Note: the PDK is modified. The flow below ran on IHP SG13G2 with a modified .lib file, in which the cells' delays, pin capacitances and power were randomly rescaled. The results are therefore not those of the original IHP SG13G2. The other PDK files (.lef, .gds, wire RC) are unchanged.

[config.mk]
export PLATFORM = ihp-sg13g2
export DESIGN_NAME = des_key_sched_ctrl
export DESIGN_NICKNAME = d
export VERILOG_FILES = /design/src/rtl/des_key_sched_ctrl.sv
export SDC_FILE = /design/constraint.sdc
export NUM_CORES = 1
export LEC_CHECK = 0
export ABC_CLOCK_PERIOD_IN_PS = 1300
export BUFFER_PORTS_ARGS = -buffer_cell sg13g2_buf_2
export CAP_MARGIN = 40
export CORE_UTILIZATION = 50
export DETAILED_ROUTE_END_ITERATION = 8
export GPL_ROUTABILITY_DRIVEN = 0
export GPL_TIMING_DRIVEN = 0
export LIB_FILES = /design/modified/sg13g2_stdcell_typ_1p20V_25C.lib
export PLACE_DENSITY_LB_ADDON = 0.08
export SETUP_SLACK_MARGIN = 0.15
export SLEW_MARGIN = 20
export SYNTH_ARGS = -nofsm -noshare
export SYNTH_HDL_FRONTEND = slang
export SYNTH_SLANG_ARGS = --single-unit
[constraint.sdc]
create_clock -name clk -period 1.3 [get_ports clk]
set_input_delay 0.195 -clock clk [delete_from_list [all_inputs] [get_ports clk]]
set_output_delay 0.195 -clock clk [all_outputs]
set_load 0.01 [all_outputs]
[src/rtl/des_key_sched_ctrl.sv]
// DES key-schedule sequencer: PC-1 on start, then 16 PC-2 subkeys over valid/ready, forward or reversed.
// Define KEY_PARITY_CHECK_EN to reject starts whose key bytes fail odd parity (sticky key_parity_err).
module des_key_sched_ctrl #(
  parameter int unsigned NROUNDS = 16
) (
  input  logic        clk,
  input  logic        rst_n,
  input  logic        start,
  input  logic [1:64] key,
  input  logic        decrypt,
  input  logic        abort,
  input  logic        subkey_ready,
  output logic [1:48] subkey,
  output logic        subkey_valid,
  output logic [3:0]  round,
  output logic        busy,
  output logic        done,
  output logic        key_parity_err
);

  typedef enum logic [1:0] {S_IDLE, S_RUN, S_DONE} state_t;

  state_t      r_state, w_state_nxt;
  logic [1:56] r_cd, w_cd_nxt, w_pc1, w_cd_rot;
  logic [3:0]  r_round, w_round_nxt;
  logic        r_dec, w_dec_nxt;
  logic        w_accept, w_hs, w_shift2;
  logic [4:0]  w_sidx;

  function automatic logic [1:28] rotl(input logic [1:28] h, input logic two);
    return two ? {h[3:28], h[1:2]} : {h[2:28], h[1]};
  endfunction

  function automatic logic [1:28] rotr(input logic [1:28] h, input logic two);
    return two ? {h[27:28], h[1:26]} : {h[28], h[1:27]};
  endfunction

  assign w_pc1 = {key[57], key[49], key[41], key[33], key[25], key[17], key[9],  key[1],
                  key[58], key[50], key[42], key[34], key[26], key[18], key[10], key[2],
                  key[59], key[51], key[43], key[35], key[27], key[19], key[11], key[3],
                  key[60], key[52], key[44], key[36],
                  key[63], key[55], key[47], key[39], key[31], key[23], key[15], key[7],
                  key[62], key[54], key[46], key[38], key[30], key[22], key[14], key[6],
                  key[61], key[53], key[45], key[37], key[29], key[21], key[13], key[5],
                  key[28], key[20], key[12], key[4]};

  assign subkey = {r_cd[14], r_cd[17], r_cd[11], r_cd[24], r_cd[1],  r_cd[5],
                   r_cd[3],  r_cd[28], r_cd[15], r_cd[6],  r_cd[21], r_cd[10],
                   r_cd[23], r_cd[19], r_cd[12], r_cd[4],  r_cd[26], r_cd[8],
                   r_cd[16], r_cd[7],  r_cd[27], r_cd[20], r_cd[13], r_cd[2],
                   r_cd[41], r_cd[52], r_cd[31], r_cd[37], r_cd[47], r_cd[55],
                   r_cd[30], r_cd[40], r_cd[51], r_cd[45], r_cd[33], r_cd[48],
                   r_cd[44], r_cd[49], r_cd[39], r_cd[56], r_cd[34], r_cd[53],
                   r_cd[46], r_cd[42], r_cd[50], r_cd[36], r_cd[29], r_cd[32]};

  // Shift-table index of the key issued next: encrypt walks rounds 2..16, decrypt undoes round 16-round.
  assign w_sidx   = r_dec ? (5'd16 - {1'b0, r_round}) : ({1'b0, r_round} + 5'd2);
  assign w_shift2 = !(w_sidx == 5'd1 || w_sidx == 5'd2 || w_sidx == 5'd9 || w_sidx == 5'd16);
  assign w_cd_rot = r_dec ? {rotr(r_cd[1:28], w_shift2), rotr(r_cd[29:56], w_shift2)}
                          : {rotl(r_cd[1:28], w_shift2), rotl(r_cd[29:56], w_shift2)};

`ifdef KEY_PARITY_CHECK_EN
  logic w_par_ok;
  logic r_perr;

  assign w_par_ok = (^key[1:8])   & (^key[9:16])  & (^key[17:24]) & (^key[25:32]) &
                    (^key[33:40]) & (^key[41:48]) & (^key[49:56]) & (^key[57:64]);
  assign w_accept = start & w_par_ok;

  always_ff @(posedge clk or negedge rst_n) begin
    if (!rst_n)                          r_perr <= 1'b0;
    else if (r_state == S_IDLE && start) r_perr <= !w_par_ok;
  end

  assign key_parity_err = r_perr;
`else
  logic w_unused_key_bits;

  assign w_unused_key_bits = ^{key[8], key[16], key[24], key[32], key[40], key[48], key[56], key[64]};
  assign w_accept          = start;
  assign key_parity_err    = 1'b0;
`endif

  assign subkey_valid = (r_state == S_RUN);
  assign busy         = (r_state == S_RUN);
  assign done         = (r_state == S_DONE);
  assign round        = r_round;
  assign w_hs         = subkey_valid & subkey_ready;

  always_ff @(posedge clk or negedge rst_n) begin
    if (!rst_n) begin
      r_state <= S_IDLE;
      r_cd    <= '0;
      r_round <= '0;
      r_dec   <= 1'b0;
    end else begin
      r_state <= w_state_nxt;
      r_cd    <= w_cd_nxt;
      r_round <= w_round_nxt;
      r_dec   <= w_dec_nxt;
    end
  end

  always_comb begin
    w_state_nxt = r_state;
    w_cd_nxt    = r_cd;
    w_round_nxt = r_round;
    w_dec_nxt   = r_dec;
    unique case (r_state)
      S_IDLE: begin
        if (w_accept) begin
          w_state_nxt = S_RUN;
          w_round_nxt = '0;
          w_dec_nxt   = decrypt;
          // Decrypt starts at C16/D16, which equals PC-1 output since the shifts total 28.
          w_cd_nxt    = decrypt ? w_pc1 : {rotl(w_pc1[1:28], 1'b0), rotl(w_pc1[29:56], 1'b0)};
        end
      end
      S_RUN: begin
        if (abort) begin
          w_state_nxt = S_IDLE;
          w_round_nxt = '0;
        end else if (w_hs) begin
          if (r_round == 4'(NROUNDS - 1)) begin
            w_state_nxt = S_DONE;
          end else begin
            w_round_nxt = r_round + 4'd1;
            w_cd_nxt    = w_cd_rot;
          end
        end
      end
      S_DONE:  w_state_nxt = S_IDLE;
      default: w_state_nxt = S_IDLE;
    endcase
  end

endmodule

[ihp-sg13g2_excerpts/config.mk]
# Excerpt of ihp-sg13g2/config.mk
# A value set with ?= is a default, which the design's own settings replace.
export DONT_USE_CELLS += \
sg13g2_lgcp_1 \
sg13g2_sighold \
sg13g2_slgcp_1 \
sg13g2_dfrbp_2
export IO_PLACER_V ?= Metal2
export IO_PLACER_H ?= Metal3
export CORE_MARGIN ?= 17.5
export PLACE_DENSITY ?= 0.65
export MIN_ROUTING_LAYER    ?= Metal2
export MAX_ROUTING_LAYER    ?= Metal5
[ihp-sg13g2_excerpts/tech.lef]
# Excerpt of ihp-sg13g2/lef/sg13g2_tech.lef
LAYER Metal2
  TYPE ROUTING ;
  DIRECTION VERTICAL ;
  PITCH 0.48 ;
  WIDTH 0.20 ;
END Metal2
LAYER Metal3
  TYPE ROUTING ;
  DIRECTION HORIZONTAL ;
  PITCH 0.42 ;
  WIDTH 0.20 ;
END Metal3
LAYER Metal4
  TYPE ROUTING ;
  DIRECTION VERTICAL ;
  PITCH 0.48 ;
  WIDTH 0.20 ;
END Metal4
LAYER Metal5
  TYPE ROUTING ;
  DIRECTION HORIZONTAL ;
  PITCH 0.42 ;
  WIDTH 0.20 ;
END Metal5
# Excerpt of ihp-sg13g2/lef/sg13g2_stdcell.lef
SITE CoreSite
  CLASS CORE ;
  SIZE 0.48 BY 3.78 ;
END CoreSite
[ihp-sg13g2_excerpts/setRC.tcl]
# Excerpt of ihp-sg13g2/setRC.tcl
# Resistance in kohm and capacitance in pF, per um of wire. Final timing uses extracted values instead.
set_layer_rc -layer Metal2 -resistance 2.53519E-03 -capacitance 1.69121E-04
set_layer_rc -layer Metal3 -resistance 1.54329E-03 -capacitance 1.82832E-04
set_layer_rc -layer Metal4 -resistance 6.31424E-04 -capacitance 1.66454E-04
set_layer_rc -layer Metal5 -resistance 6.84051E-04 -capacitance 8.57431E-05
set_wire_rc -signal -resistance 2.07259E-03 -capacitance 1.73072E-04
set_wire_rc -clock -resistance 2.48603E-03 -capacitance 1.44812E-04
[ihp-sg13g2_excerpts/modified/cells.lib]
/* modified .lib: these are not the original PDK's values */
/* Excerpt of the modified library that the flow read. Cells: for some kinds of gate, the type with
   the most instances after synthesis. It also covers part of the worst setup path after layout.
   Delay tables are given for some arcs of that path, cut to the rows and columns near its slews and
   loads. Where several tables fit an arc's edges, the slowest sets its delay; tables that set no
   delay on this path are left out. The other tables are samples, cut to their first index points.
   Everything else is left out. */
/* /design/modified/sg13g2_stdcell_typ_1p20V_25C.lib (modified) */
library (sg13g2_stdcell_typ_1p20V_25C) {
  delay_model : table_lookup;
  capacitive_load_unit (1,pf);
  leakage_power_unit : "1pW";
  time_unit : "1ns";
  voltage_unit : "1V";
  nom_voltage : 1.2;
  power_lut_template (POWER_7x7ds1) {
    variable_1 : input_transition_time;
    variable_2 : total_output_net_capacitance;
  }
  lu_table_template (TIMING_DELAY_7x7ds1) {
    variable_1 : input_net_transition;
    variable_2 : total_output_net_capacitance;
  }
  power_lut_template (passive_POWER_7x1ds1) {
    variable_1 : input_transition_time;
  }
  cell (sg13g2_a21oi_1) {
    area : 9.072;
    cell_leakage_power : 120.201;
    pin (Y) {
      direction : "output";
      function : "!((A1*A2)+B1)";
      max_capacitance : 0.3;
      internal_power () {
        related_pin : "B1";
        rise_power (POWER_7x7ds1) {
          index_1 ("0.0186, 0.0966, 0.174");
          index_2 ("0.001, 0.0234, 0.039");
          values ( \
            "0.00238116, 0.00285625, 0.00281243", \
            "0.00231805, 0.00259201, 0.00264301", \
            "0.00248156, 0.00251073, 0.00257391" \
          );
        }
      }
    }
    pin (A1) {
      direction : "input";
      capacitance : 0.00437018;
      rise_capacitance : 0.00432958;
      fall_capacitance : 0.00441078;
    }
    pin (A2) {
      direction : "input";
      capacitance : 0.00442176;
      rise_capacitance : 0.00448894;
      fall_capacitance : 0.00435458;
    }
    pin (B1) {
      direction : "input";
      capacitance : 0.00417352;
      rise_capacitance : 0.00427576;
      fall_capacitance : 0.0040713;
    }
  }
  cell (sg13g2_a221oi_1) {
    area : 14.5152;
    pin (Y) {
      direction : "output";
      function : "!((A1*A2)+(B1*B2)+C1)";
      max_capacitance : 0.3;
      timing () {
        related_pin : "B1";
        timing_sense : negative_unate;
        timing_type : combinational;
        when : "(A1 * !A2 * B2 * !C1)";
        cell_rise (TIMING_DELAY_7x7ds1) {
          index_1 ("0.0186, 0.0966, 0.174, 0.3294");
          index_2 ("0.001, 0.0234, 0.039");
          values ( \
            "0.11834, 0.367328, 0.537896", \
            "0.15141, 0.404178, 0.575486", \
            "0.175567, 0.436377, 0.608116", \
            "0.210723, 0.498827, 0.674089" \
          );
        }
      }
    }
    pin (A1) {
      direction : "input";
      capacitance : 0.0043015;
      rise_capacitance : 0.00426481;
      fall_capacitance : 0.00433818;
    }
    pin (A2) {
      direction : "input";
      capacitance : 0.00435358;
      rise_capacitance : 0.0044236;
      fall_capacitance : 0.00428358;
    }
    pin (B1) {
      direction : "input";
      capacitance : 0.00424057;
      rise_capacitance : 0.0042285;
      fall_capacitance : 0.00425263;
    }
    pin (B2) {
      direction : "input";
      capacitance : 0.00437986;
      rise_capacitance : 0.00447361;
      fall_capacitance : 0.00428611;
    }
    pin (C1) {
      direction : "input";
      capacitance : 0.00414106;
      rise_capacitance : 0.00425339;
      fall_capacitance : 0.00402872;
    }
  }
  cell (sg13g2_and2_1) {
    area : 9.072;
    cell_leakage_power : 161.004;
    pin (X) {
      direction : "output";
      function : "(A*B)";
      max_capacitance : 0.3;
      timing () {
        related_pin : "A";
        timing_sense : positive_unate;
        timing_type : combinational;
        cell_rise (TIMING_DELAY_7x7ds1) {
          index_1 ("0.0186, 0.0966");
          index_2 ("0.001, 0.0234");
          values ( \
            "0.0490601, 0.0999607", \
            "0.0728805, 0.124501" \
          );
        }
      }
    }
    pin (A) {
      direction : "input";
      capacitance : 0.00284767;
      rise_capacitance : 0.00284969;
      fall_capacitance : 0.00284563;
    }
    pin (B) {
      direction : "input";
      capacitance : 0.00284045;
      rise_capacitance : 0.00290024;
      fall_capacitance : 0.00278067;
    }
  }
  cell (sg13g2_buf_1) {
    area : 7.2576;
    cell_leakage_power : 87.1504;
    pin (X) {
      direction : "output";
      function : "A";
      max_capacitance : 0.3;
    }
    pin (A) {
      direction : "input";
      capacitance : 0.00262553;
      rise_capacitance : 0.00265957;
      fall_capacitance : 0.0025915;
    }
  }
  cell (sg13g2_buf_8) {
    area : 23.5872;
    pin (X) {
      direction : "output";
      function : "A";
      max_capacitance : 2.4;
      timing () {
        related_pin : "A";
        timing_sense : positive_unate;
        timing_type : combinational;
        cell_rise (TIMING_DELAY_7x7ds1) {
          index_1 ("0.0186, 0.0966");
          index_2 ("0.001, 0.1872");
          values ( \
            "0.0586639, 0.135147", \
            "0.0983624, 0.17608" \
          );
        }
      }
    }
    pin (A) {
      direction : "input";
      capacitance : 0.0099363;
      rise_capacitance : 0.0101023;
      fall_capacitance : 0.00977036;
    }
  }
  cell (sg13g2_dfrbpq_1) {
    area : 48.9888;
    cell_leakage_power : 357.361;
    pin (Q) {
      direction : "output";
      function : "IQ";
      max_capacitance : 0.3;
    }
    pin (CLK) {
      direction : "input";
      capacitance : 0.0034898;
      rise_capacitance : 0.00374138;
      fall_capacitance : 0.00319628;
      internal_power () {
        rise_power (passive_POWER_7x1ds1) {
          index_1 ("0.0186, 0.0966");
          values ( \
            "0.0157969, 0.0152445" \
          );
        }
      }
    }
    pin (D) {
      direction : "input";
      capacitance : 0.00178872;
      rise_capacitance : 0.00177601;
      fall_capacitance : 0.00180145;
    }
    pin (RESET_B) {
      direction : "input";
      capacitance : 0.00640919;
      rise_capacitance : 0.0064217;
      fall_capacitance : 0.00639876;
    }
    ff (IQ,IQN) {
      clear : "RESET_B'";
      clocked_on : "CLK";
      next_state : "D";
    }
  }
  cell (sg13g2_dfrbpq_2) {
    area : 50.8032;
    pin (Q) {
      direction : "output";
      function : "IQ";
      max_capacitance : 0.6;
      timing () {
        related_pin : "CLK";
        timing_sense : non_unate;
        timing_type : rising_edge;
        cell_rise (TIMING_DELAY_7x7ds1) {
          index_1 ("0.0186, 0.0966, 0.174");
          index_2 ("0.001, 0.0468");
          values ( \
            "0.142357, 0.203358", \
            "0.174274, 0.235267", \
            "0.196108, 0.257088" \
          );
        }
      }
    }
    pin (CLK) {
      direction : "input";
      capacitance : 0.00350162;
      rise_capacitance : 0.00375363;
      fall_capacitance : 0.00320759;
    }
    pin (D) {
      direction : "input";
      capacitance : 0.00179333;
      rise_capacitance : 0.0017808;
      fall_capacitance : 0.00180588;
    }
    pin (RESET_B) {
      direction : "input";
      capacitance : 0.00646471;
      rise_capacitance : 0.00647776;
      fall_capacitance : 0.00645383;
    }
    ff (IQ,IQN) {
      clear : "RESET_B'";
      clocked_on : "CLK";
      next_state : "D";
    }
  }
  cell (sg13g2_inv_1) {
    area : 5.4432;
    cell_leakage_power : 56.7029;
    pin (Y) {
      direction : "output";
      function : "!(A)";
      max_capacitance : 0.3;
      timing () {
        related_pin : "A";
        timing_sense : negative_unate;
        timing_type : combinational;
        cell_rise (TIMING_DELAY_7x7ds1) {
          index_1 ("0.0186, 0.0966, 0.174");
          index_2 ("0.001, 0.0234, 0.039");
          values ( \
            "0.0189195, 0.0781051, 0.117886", \
            "0.0366467, 0.117189, 0.158555", \
            "0.0455026, 0.148148, 0.194338" \
          );
        }
      }
    }
    pin (A) {
      direction : "input";
      capacitance : 0.00344094;
      rise_capacitance : 0.00350304;
      fall_capacitance : 0.00337885;
    }
  }
  cell (sg13g2_mux2_1) {
    area : 18.144;
    cell_leakage_power : 137.95;
    pin (X) {
      direction : "output";
      function : "(!S*A0)+(S*A1)";
      max_capacitance : 0.3;
      timing () {
        related_pin : "A0";
        timing_sense : positive_unate;
        timing_type : combinational;
        cell_rise (TIMING_DELAY_7x7ds1) {
          index_1 ("0.0186, 0.0966, 0.174");
          index_2 ("0.001, 0.0234");
          values ( \
            "0.104202, 0.197346", \
            "0.151042, 0.244625", \
            "0.182917, 0.277677" \
          );
        }
      }
    }
    pin (A0) {
      direction : "input";
      capacitance : 0.0040596;
      rise_capacitance : 0.00412159;
      fall_capacitance : 0.0039976;
    }
    pin (A1) {
      direction : "input";
      capacitance : 0.00421153;
      rise_capacitance : 0.00427327;
      fall_capacitance : 0.00414979;
    }
    pin (S) {
      direction : "input";
      capacitance : 0.00737345;
      rise_capacitance : 0.00744102;
      fall_capacitance : 0.00730588;
    }
  }
  cell (sg13g2_nand2_1) {
    area : 7.2576;
    cell_leakage_power : 81.2456;
    pin (Y) {
      direction : "output";
      function : "!(A*B)";
      max_capacitance : 0.3;
      timing () {
        related_pin : "A";
        timing_sense : negative_unate;
        timing_type : combinational;
        cell_rise (TIMING_DELAY_7x7ds1) {
          index_1 ("0.0186, 0.0966, 0.174");
          index_2 ("0.001, 0.0234");
          values ( \
            "0.0172657, 0.0660138", \
            "0.0332163, 0.0984299", \
            "0.0411763, 0.124114" \
          );
        }
      }
    }
    pin (A) {
      direction : "input";
      capacitance : 0.00447319;
      rise_capacitance : 0.00453784;
      fall_capacitance : 0.00440854;
    }
    pin (B) {
      direction : "input";
      capacitance : 0.00461609;
      rise_capacitance : 0.00479885;
      fall_capacitance : 0.00443331;
    }
  }
  cell (sg13g2_nor2b_1) {
    area : 9.072;
    cell_leakage_power : 114.627;
    pin (Y) {
      direction : "output";
      function : "!(A+!B_N)";
      max_capacitance : 0.3;
      timing () {
        related_pin : "A";
        timing_sense : negative_unate;
        timing_type : combinational;
        cell_rise (TIMING_DELAY_7x7ds1) {
          index_1 ("0.0186, 0.0966");
          index_2 ("0.001, 0.0234, 0.039");
          values ( \
            "0.0317898, 0.151279, 0.23243", \
            "0.0524287, 0.183024, 0.264279" \
          );
        }
      }
    }
    pin (A) {
      direction : "input";
      capacitance : 0.00418058;
      rise_capacitance : 0.00428625;
      fall_capacitance : 0.0040749;
    }
    pin (B_N) {
      direction : "input";
      capacitance : 0.00324028;
      rise_capacitance : 0.00328347;
      fall_capacitance : 0.00319711;
    }
  }
  cell (sg13g2_o21ai_1) {
    area : 9.072;
    cell_leakage_power : 138.038;
    pin (Y) {
      direction : "output";
      function : "!((A1+A2)*B1)";
      max_capacitance : 0.3;
      timing () {
        related_pin : "A1";
        timing_sense : negative_unate;
        timing_type : combinational;
        cell_rise (TIMING_DELAY_7x7ds1) {
          index_1 ("0.0186, 0.0966");
          index_2 ("0.001, 0.0234, 0.039");
          values ( \
            "0.0554784, 0.18561, 0.274717", \
            "0.0791391, 0.212507, 0.301848" \
          );
        }
      }
      internal_power () {
        related_pin : "B1";
        rise_power (POWER_7x7ds1) {
          index_1 ("0.0186, 0.0966, 0.174");
          index_2 ("0.001, 0.0234, 0.039");
          values ( \
            "0.00239933, 0.00312693, 0.00311613", \
            "0.00218205, 0.00279254, 0.00284775", \
            "0.00239212, 0.0025876, 0.00278078" \
          );
        }
      }
    }
    pin (A1) {
      direction : "input";
      capacitance : 0.00482132;
      rise_capacitance : 0.00495378;
      fall_capacitance : 0.00468886;
    }
    pin (A2) {
      direction : "input";
      capacitance : 0.00477706;
      rise_capacitance : 0.00504438;
      fall_capacitance : 0.00450973;
    }
    pin (B1) {
      direction : "input";
      capacitance : 0.00458977;
      rise_capacitance : 0.00471846;
      fall_capacitance : 0.00446109;
    }
  }
  cell (sg13g2_or3_1) {
    area : 12.7008;
    cell_leakage_power : 68.2769;
    pin (X) {
      direction : "output";
      function : "(A+B+C)";
      max_capacitance : 0.3;
      timing () {
        related_pin : "B";
        timing_sense : positive_unate;
        timing_type : combinational;
        cell_rise (TIMING_DELAY_7x7ds1) {
          index_1 ("0.174, 0.3294");
          index_2 ("0.001, 0.0234");
          values ( \
            "0.139179, 0.214656", \
            "0.180243, 0.258288" \
          );
        }
      }
    }
    pin (A) {
      direction : "input";
      capacitance : 0.00313902;
      rise_capacitance : 0.00315182;
      fall_capacitance : 0.00312623;
    }
    pin (B) {
      direction : "input";
      capacitance : 0.00305843;
      rise_capacitance : 0.0031029;
      fall_capacitance : 0.00301396;
    }
    pin (C) {
      direction : "input";
      capacitance : 0.00290773;
      rise_capacitance : 0.00302426;
      fall_capacitance : 0.0027912;
    }
  }
  cell (sg13g2_tielo) {
    area : 7.2576;
    cell_leakage_power : 52.0632;
    pin (L_LO) {
      direction : "output";
      function : "0";
    }
  }
  cell (sg13g2_xor2_1) {
    area : 14.5152;
    cell_leakage_power : 199.602;
    pin (X) {
      direction : "output";
      function : "(A^B)";
      max_capacitance : 0.3;
      timing () {
        related_pin : "A";
        timing_sense : positive_unate;
        timing_type : combinational;
        when : "!B";
        cell_rise (TIMING_DELAY_7x7ds1) {
          index_1 ("0.0186, 0.0966");
          index_2 ("0.0234, 0.039, 0.0648");
          values ( \
            "0.199471, 0.287208, 0.431694", \
            "0.234574, 0.322529, 0.46716" \
          );
        }
      }
    }
    pin (A) {
      direction : "input";
      capacitance : 0.00735395;
      rise_capacitance : 0.00744147;
      fall_capacitance : 0.00726641;
    }
    pin (B) {
      direction : "input";
      capacitance : 0.00657358;
      rise_capacitance : 0.00667747;
      fall_capacitance : 0.0064697;
    }
  }
}
Results with the modified .lib:
-- After elaboration in Yosys (flattened, before gate mapping)
Index checks and enable logic that the tools add are counted.
- bits in writable memories: 0
- input port bits: 70
- memories kept: 0
- bits in registers: 63
- latch bits: 0
- output and inout bits: 56
- memory bits (read-only): 0
- eq/ne operators: 14
- muxes and demuxes: 22
- multiply operators: 0
- bitwise logic cells: 1
- add/subtract/negate cells: 3
- reduce and logical (&&, ||, !) cells: 9
- shifts and indexed selects: 0
- magnitude comparators: 0
- divide/modulo/power cells: 0
- operators by type and width (cell ; count):
    2-to-1 mux 56 bit ; 6
    2-to-1 mux 28 bit ; 4
    case mux 56 bit (2 select lines) ; 1
    2-to-1 mux 4 bit ; 4
    2-to-1 mux 2 bit ; 4
    case mux 4 bit (2 select lines) ; 1
    != test 2 bit (second input constant) ; 3
    != test 3 x 2 -> 1 bit (second input constant) ; 2
    adder 4 x 2 -> 5 bit (second input constant) ; 1
    == test 5 x 1 -> 1 bit (second input constant) ; 1
    == test 5 x 2 -> 1 bit (second input constant) ; 1
    == test 5 x 4 -> 1 bit (second input constant) ; 1
    == test 5 bit (second input constant) ; 1
    2-to-1 mux 5 bit ; 1
    AND reduction 5 bit ; 1
    subtractor 5 x 4 -> 5 bit (first input constant) ; 1
    adder 4 x 1 -> 4 bit (second input constant) ; 1
    == test 4 bit (second input constant) ; 1
    case mux 2 bit (2 select lines) ; 1
    AND reduction 4 bit ; 1
    logical OR 1 bit ; 3
    != test 3 bit (second input constant) ; 1
    AND reduction 3 bit ; 1
    == test 2 x 1 -> 1 bit (second input constant) ; 1
    other kinds (6) ; 6

-- Logic depth before layout (Yosys ltp)
- depth after elaboration: 12
- gate-level depth with buffers: 11

-- Least setup slack after synthesis
OpenSTA, ideal clock, no wires.
- path kind: reg2reg
- from: reg r_round[0], in the netlist round[0]
- to: reg r_cd[3] (netlist name)
- path slack: -0.079 ns
- required time: 1.175 ns
- cell stages (with the launch flop): 9
- setup time: 0.125 ns
- arrival time: 1.253 ns
- period minus slack after synthesis: 1.379 ns
- path buffers: 2
- cell sequence: dfrbpq_1 buf_8 or2_1 buf_4 and3_2 nor2_2 mux2_1 a21o_1 a221oi_1
- word-level cells in the longest chain between the ends: 12
- elaborated cells between the ends (all ways): 20
- those cells by class: 2 x add/sub; 6 x eq/ne; 8 x mux; 4 x reduce/logical
- RTL lines (element ; line ; source):
    start, declared ; 25 ; logic [3:0] r_round, w_round_nxt;
    start signal, assigned ; 99 ; r_round <= w_round_nxt;
    subtractor 5 x 4 -> 5 bit or adder 4 x 2 -> 5 bit (tied branches) ; 57 ; assign w_sidx = r_dec ? (5'd16 - {1'b0, r_round}) : ({1'b0, r_round} + 5'd2);
    2-to-1 mux 5 bit ; 57 ;
    == test 5 x 1 -> 1 bit or == test 5 x 2 -> 1 bit (tied branches) ; 58 ; assign w_shift2 = !(w_sidx == 5'd1 || w_sidx == 5'd2 || w_sidx == 5'd9 || w_sidx == 5'd16);
    logical OR 1 bit (3 in series) ; 58 ;
    2-to-1 mux 28 bit, on equally long branches ; 31, 35 ;
    2-to-1 mux 56 bit ; 59 ; assign w_cd_rot = r_dec ? {rotr(r_cd[1:28], w_shift2), rotr(r_cd[29:56], w_shift2)}
    2-to-1 mux 56 bit ; 124 ; if (r_round == 4'(NROUNDS - 1)) begin
    2-to-1 mux 56 bit ; 123 ; end else if (w_hs) begin
    2-to-1 mux 56 bit ; 120 ; if (abort) begin
    case mux 56 bit (2 select lines) ; 109 ; unique case (r_state)
    end signal, assigned ; 98 ; r_cd <= w_cd_nxt;
    end, declared ; 24 ; logic [1:56] r_cd, w_cd_nxt, w_pc1, w_cd_rot;
Several ways; a longest one is shown, not always the timed one. The select of a mux whose other input is x is not followed.
A chain may end at the register's enable or synchronous reset.

-- Final worst setup path
- from: reg r_round[0], in the netlist round[0]
- to: reg r_cd[21] (netlist name)
The elaborated chain is that of the path after synthesis.

-- The excerpt's cells in the synthesized netlist
- cells by type (library cell ; count ; area (µm²)):
    o21ai_1 ; 105 ; 952.6
    buf_1 ; 94 ; 682.2
    a21oi_1 ; 88 ; 798.3
    dfrbpq_1 ; 63 ; 3086.3
    nand2_1 ; 62 ; 450.0
    a221oi_1 ; 56 ; 812.9
    inv_1 ; 54 ; 293.9
    nor2b_1 ; 51 ; 462.7
    or3_1 ; 20 ; 254.0
    buf_8 ; 18 ; 424.6
    mux2_1 ; 8 ; 145.2
    and2_1 ; 2 ; 18.1
    xor2_1 ; 1 ; 14.5
    tielo ; 1 ; 7.3
    types not in the excerpt (19) ; 232 ; 2358.4
    total ; 855 ; 10760.9

-- Worst setup path after layout, arc by arc
Loads are pin plus wire capacitance. Wire resistance can move a delay away from a plain table lookup.
- path kind: reg2reg
- launch clock arrival: 0.3357 ns
- arcs (library cell ; timing arc ; edge in and out ; wire delay to the input (ns) ; input slew (ns) ; fanout ; output load (pF) ; cell delay (ns)):
    dfrbpq_2 ; CLK->Q ; rise->rise ; 0.0000 ; 0.0342 ; 2 ; 0.0161 ; 0.1687
    buf_8 ; A->X ; rise->rise ; 0.0002 ; 0.0387 ; 5 ; 0.0304 ; 0.0808
    buf_1 ; A->X ; rise->rise ; 0.0006 ; 0.0300 ; 1 ; 0.0203 ; 0.1166
    xor2_1 ; A->X ; rise->rise ; 0.0006 ; 0.0947 ; 2 ; 0.0352 ; 0.2993
    a21oi_2 ; A2->Y ; rise->fall ; 0.0013 ; 0.3005 ; 2 ; 0.0181 ; 0.1990
    buf_1 ; A->X ; fall->fall ; 0.0001 ; 0.1248 ; 6 ; 0.0520 ; 0.2236
    a221oi_1 ; B1->Y ; fall->rise ; 0.0014 ; 0.1739 ; 1 ; 0.0147 ; 0.3352
    or3_1 ; B->X ; rise->rise ; 0.0004 ; 0.3059 ; 1 ; 0.0076 ; 0.1970
    a22oi_1 ; B1->Y ; rise->fall ; 0.0001 ; 0.0531 ; 1 ; 0.0048 ; 0.0834
- arrival time: 2.0442 ns
- required time: 1.5331 ns
- path slack: -0.5110 ns

Results with the modified .lib:
==> flow_metrics.env <==
export IMPL_grt_ovfl_total=0
export IMPL_r2r_end="r_cd[21]$_DFFE_PN0P_"
export IMPL_antenna_diode_count=0
export IMPL_holdPathEnd="r_state[0]$_DFFE_PN0P_"
export IMPL_num_fill_cells=658
export IMPL_stdcell_count=1201
export IMPL_cts_sink_count=63
export IMPL_port_buffers=116
export IMPL_worst_path_largest_cell_delay_ns=0.34
export IMPL_setup_worst_path_end_class="register"
export IMPL_drt_antenna_violating_nets=0
export IMPL_report_final_setup_viol=60
export IMPL_leak_nw=395
export IMPL_fp_dieArea_um2=33000
export IMPL_crit_reg_reg_startpoint="round[0]$_DFFE_PN0P_"
export IMPL_grt_start_max_net_pins=17
export IMPL_first_global_vias=8337
export IMPL_drive_gt1_share_pct=30.6
export IMPL_global_route_wire_length_before_repair_mm=64.6
export IMPL_finClkSkew_ns=0.0243
export IMPL_cts_buffers=17
export IMPL_ys_ff_latch=63
export IMPL_detailedRoute_firstPassIterationCount=5
export IMPL_floorplan_initialDensity_pct=51.2
export IMPL_postSynthAreaPerCell_um2=12.6
export IMPL_run_status="finished, violations left"
export IMPL_yosys_warnings=1
export IMPL_critical_path_arrival_ns=2.04
export IMPL_ios=126
export IMPL_slew_limit_headroom_pct=82.3
export IMPL_final_core_util_pct=83.0
export IMPL_synthesis_nets=925
export IMPL_timing_critical_path_from="round[0]$_DFFE_PN0P_"
export IMPL_ff_latch_area_um2=3100
export IMPL_holdPathStages=3
export IMPL_average_wire_length_per_cell_after_detail_routing_um=44.1
export IMPL_fanout_violations=1
export IMPL_synth_seq_area_share_pct=28.7
export IMPL_initial_antenna_violation_count=0
export IMPL_critical_path_top_delay_family="compound AO/OA/AOI/OAI gates"
export IMPL_core_um2=21000
export IMPL_grt_use_total_pct=17.8
export IMPL_vias=9580
export IMPL_layout_setup_ws_ns=-0.511
export IMPL_cp_data_required_time_ns=1.53
export IMPL_timing_reg2reg_setup_slack_ns=-0.51
export IMPL_route_top_layer_used="Metal5"
export IMPL_crit_path_max_fanout=6
export IMPL_cts_max_level=4
export IMPL_power_switching_fraction_pct=35.6
export IMPL_drt_first_iter_violations=1525
export IMPL_rr_worst_depth=8
export IMPL_die_width_um=182
export IMPL_startpoint_type="register"
export IMPL_grt_setup_unrepaired="yes"
export IMPL_power_ir_vdd_worst_mv=15.9
export IMPL_post_route_period_util_pct=139
export IMPL_path_clk_slew_ns=0.03
export IMPL_clk_latency_ns=0.36
export IMPL_die_h_um=182
export IMPL_finalMaxSlewViolations=0
export IMPL_placedCellCount=1063
export IMPL_remaining_drc_errors=0
export IMPL_cpMaxStageDelayCell="a221oi_1"
export IMPL_pwr_density_cell_nw_per_um2=1010
export IMPL_cp_buffers_inverters=3
export IMPL_holdCritPathClass="input port to register"
export IMPL_cts_root_to_sink_buffers=2
export IMPL_detailedPlacementHpwl_mm=30.2
export IMPL_row_count=38
export IMPL_cp_cell_sequence="buf_8 > buf_1 > xor2_1 > a21oi_2 > buf_1 > a221oi_1 > or3_1 > a22oi_1"
export IMPL_critical_path_most_common_cell="buf_1"
export IMPL_fmax_mhz=552
export IMPL_synth_lib_cells_used_distinct=33
export IMPL_combPwrFrac_pct=49.7
export IMPL_hp_start="start"
export IMPL_avgViaCountPerCell=7.98
export IMPL_clock_tree_from_tritoncts="done"
export IMPL_criticalPathCategory="register to register"
export IMPL_seq_power_share_pct=32.9
export IMPL_cts_hold_repair_buffers=0
export IMPL_mappedNetlistArea_um2=10800
export IMPL_violations="max-fanout violations, negative setup slack"
export IMPL_part_of_the_power_in_the_clock_network_pct=17.4
export IMPL_drt_wl_total_mm=53.0
export IMPL_power_internal_mw=11.4
export IMPL_floorplan_tapcells=0
export IMPL_post_route_min_period_ns=1.81
export IMPL_fin_nets=1258
export IMPL_wl_metal3_mm=20.3
export IMPL_drv_cap=0
export IMPL_synthesis_instances=855
export IMPL_metal4_length_mm=12.1
export IMPL_combined_area_of_the_multi_input_logic_cells_um2=6170
export IMPL_worstMarginPinSlew_ns=0.443
export IMPL_hold_viol_final=0
export IMPL_areaGrowthSynthToFinish_pct=62.2
export IMPL_wire_length_on_metal2_mm=18.9
export IMPL_net_switching_power_mw=6.29
export IMPL_cts_root_buf="buf_8"
## worst reg2reg max path, stage by stage, from the launching register on
cell	delay, ns
dfrbpq_2	0.17
buf_8	0.08
buf_1	0.12
xor2_1	0.30
a21oi_2	0.20
buf_1	0.22
a221oi_1	0.34
or3_1	0.20
a22oi_1	0.08
## synthesized netlist by cell type
cell type	instances	area, um^2
o21ai_1	105	953
buf_1	94	682
a21oi_1	88	798
dfrbpq_1	63	3090
nand2_1	62	450
a22oi_1	57	618
a221oi_1	56	813
inv_1	54	294
nor2b_1	51	463
nand3_1	43	390
nor3_1	30	272
buf_2	25	227
nor2_1	21	152
or3_1	20	254
buf_8	18	425
nor4_1	12	131
nand2b_1	11	99.8
buf_4	9	131
mux2_1	8	145
a21o_1	6	76.2
nand4_1	4	43.5
or2_1	3	27.2
and2_1	2	18.1
mux4_1	2	76.2
nand3b_1	2	25.4
nor2_2	2	21.8
a21oi_2	1	14.5
and3_2	1	12.7
inv_2	1	7.26
nand2_2	1	10.9
nor4_2	1	21.8
tielo	1	7.26
xor2_1	1	14.5
## power groups by stage
stage	clock network, mW	registers [mW]	logic [mW]
finish	3.07	5.81	8.77
global route	3.15	5.84	8.99
CTS	2.99	5.67	7.06
detailed placement	0	5.68	5.33
global placement	0	5.69	5.02
floorplan	0	5.44	3.66
## sequential cells by signal, summed over array words and instances (netlist names)
name / cells
round: 4
r_cd: 56
r_state: 2
r_dec: 1
## layer usage
metal / global-route usage, % / up-vias
Metal3: 26.6 / 1381
Metal4: 5.30 / 204
Metal1: - / 3775
Metal2: 40.7 / 4220
Metal5: 0.721 / -
## cells in the final DEF (no fill, tap or decap), types with 3 or more instances in the layout
cell and n:
nor2_1 19, a21oi_1 66, nand3_1 43, a22oi_1 57, a221oi_1 56, nor3_2 14
a21o_1 6, nor3_1 16, mux2_1 8, nor2b_1 50, nand4_1 4, or3_1 20
inv_2 4, dfrbpq_2 7, nand2b_1 9, nand2_1 58, a21oi_2 23, inv_1 50
buf_16 70, buf_2 140, nor4_1 11, nor2_2 4, o21ai_1 105, or2_1 3
nand2_2 5, buf_8 77, buf_4 16, buf_1 188, dfrbpq_1 56
## metrics by stage
stage          hold WS, ns  instance area [um^2]  power, mW  setup TNS (ns)  setup WS [ns]
5_1_grt             0.0858                 17500       18.0          -23.88         -0.553
3_5_place_dp         0.298                 12700       11.0          -54.85          -1.25
3_3_place_gp         0.301                 12000       10.7          -16.59         -0.302
2_1_floorplan        0.268                 11000       9.10          -0.215        -0.0676
4_1_cts             0.0578                 16100       15.7          -14.41         -0.314
6_report            0.0715                 17500       17.7          -22.70         -0.511
## cell type report
| cell class | count | share of cell area (%) |
|---|---|---|
| Buffer | 146 | 12.5 |
| Multi-Input combinational cell | 590 | 35.4 |
| Sequential cell | 63 | 17.7 |
| Clock inverter | 1 | 0.0312 |
| Inverter | 55 | 1.82 |
| Timing Repair Buffer | 314 | 27.6 |
| Clock buffer | 31 | 4.87 |
| Tie cell | 1 | 0.0416 |
## cell families (layout without fill, tap and decap cells)
family / Yosys count / in the layout / synth area share (%)
compound gates: 313 / 313 / 30.4
simple gates: 266 / 266 / 22.2
buf+inv: 201 / 547 / 16.4
flops: 63 / 63 / 28.7
mux: 10 / 10 / 2.06
other cells: 1 / 1 / 0.0674
xor+xnor: 1 / 1 / 0.135
## worst max-delay path by stage
| stage | to | slack (ns) | depth (start not counted) |
|---|---|---|---|
| floorplan | r_cd[3]$_DFFE_PN0P_ | -0.07 | 8 |
| global placement | subkey_valid | -0.30 | 7 |
| detailed placement | r_cd[20]$_DFFE_PN0P_ | -1.25 | 14 |
| CTS | r_cd[20]$_DFFE_PN0P_ | -0.31 | 14 |
| global route | r_cd[16]$_DFFE_PN0P_ | -0.55 | 14 |
| finish | r_cd[21]$_DFFE_PN0P_ | -0.51 | 8 |
## what timing repair did
action / 4_1_cts / 5_1_grt
setup buffers: 69 / 37
endpoints found under the setup margin: 64 / 73
pin swaps: 79 / 76
resized for setup: 278 / 106
Power figures use the tool's default switching activity.
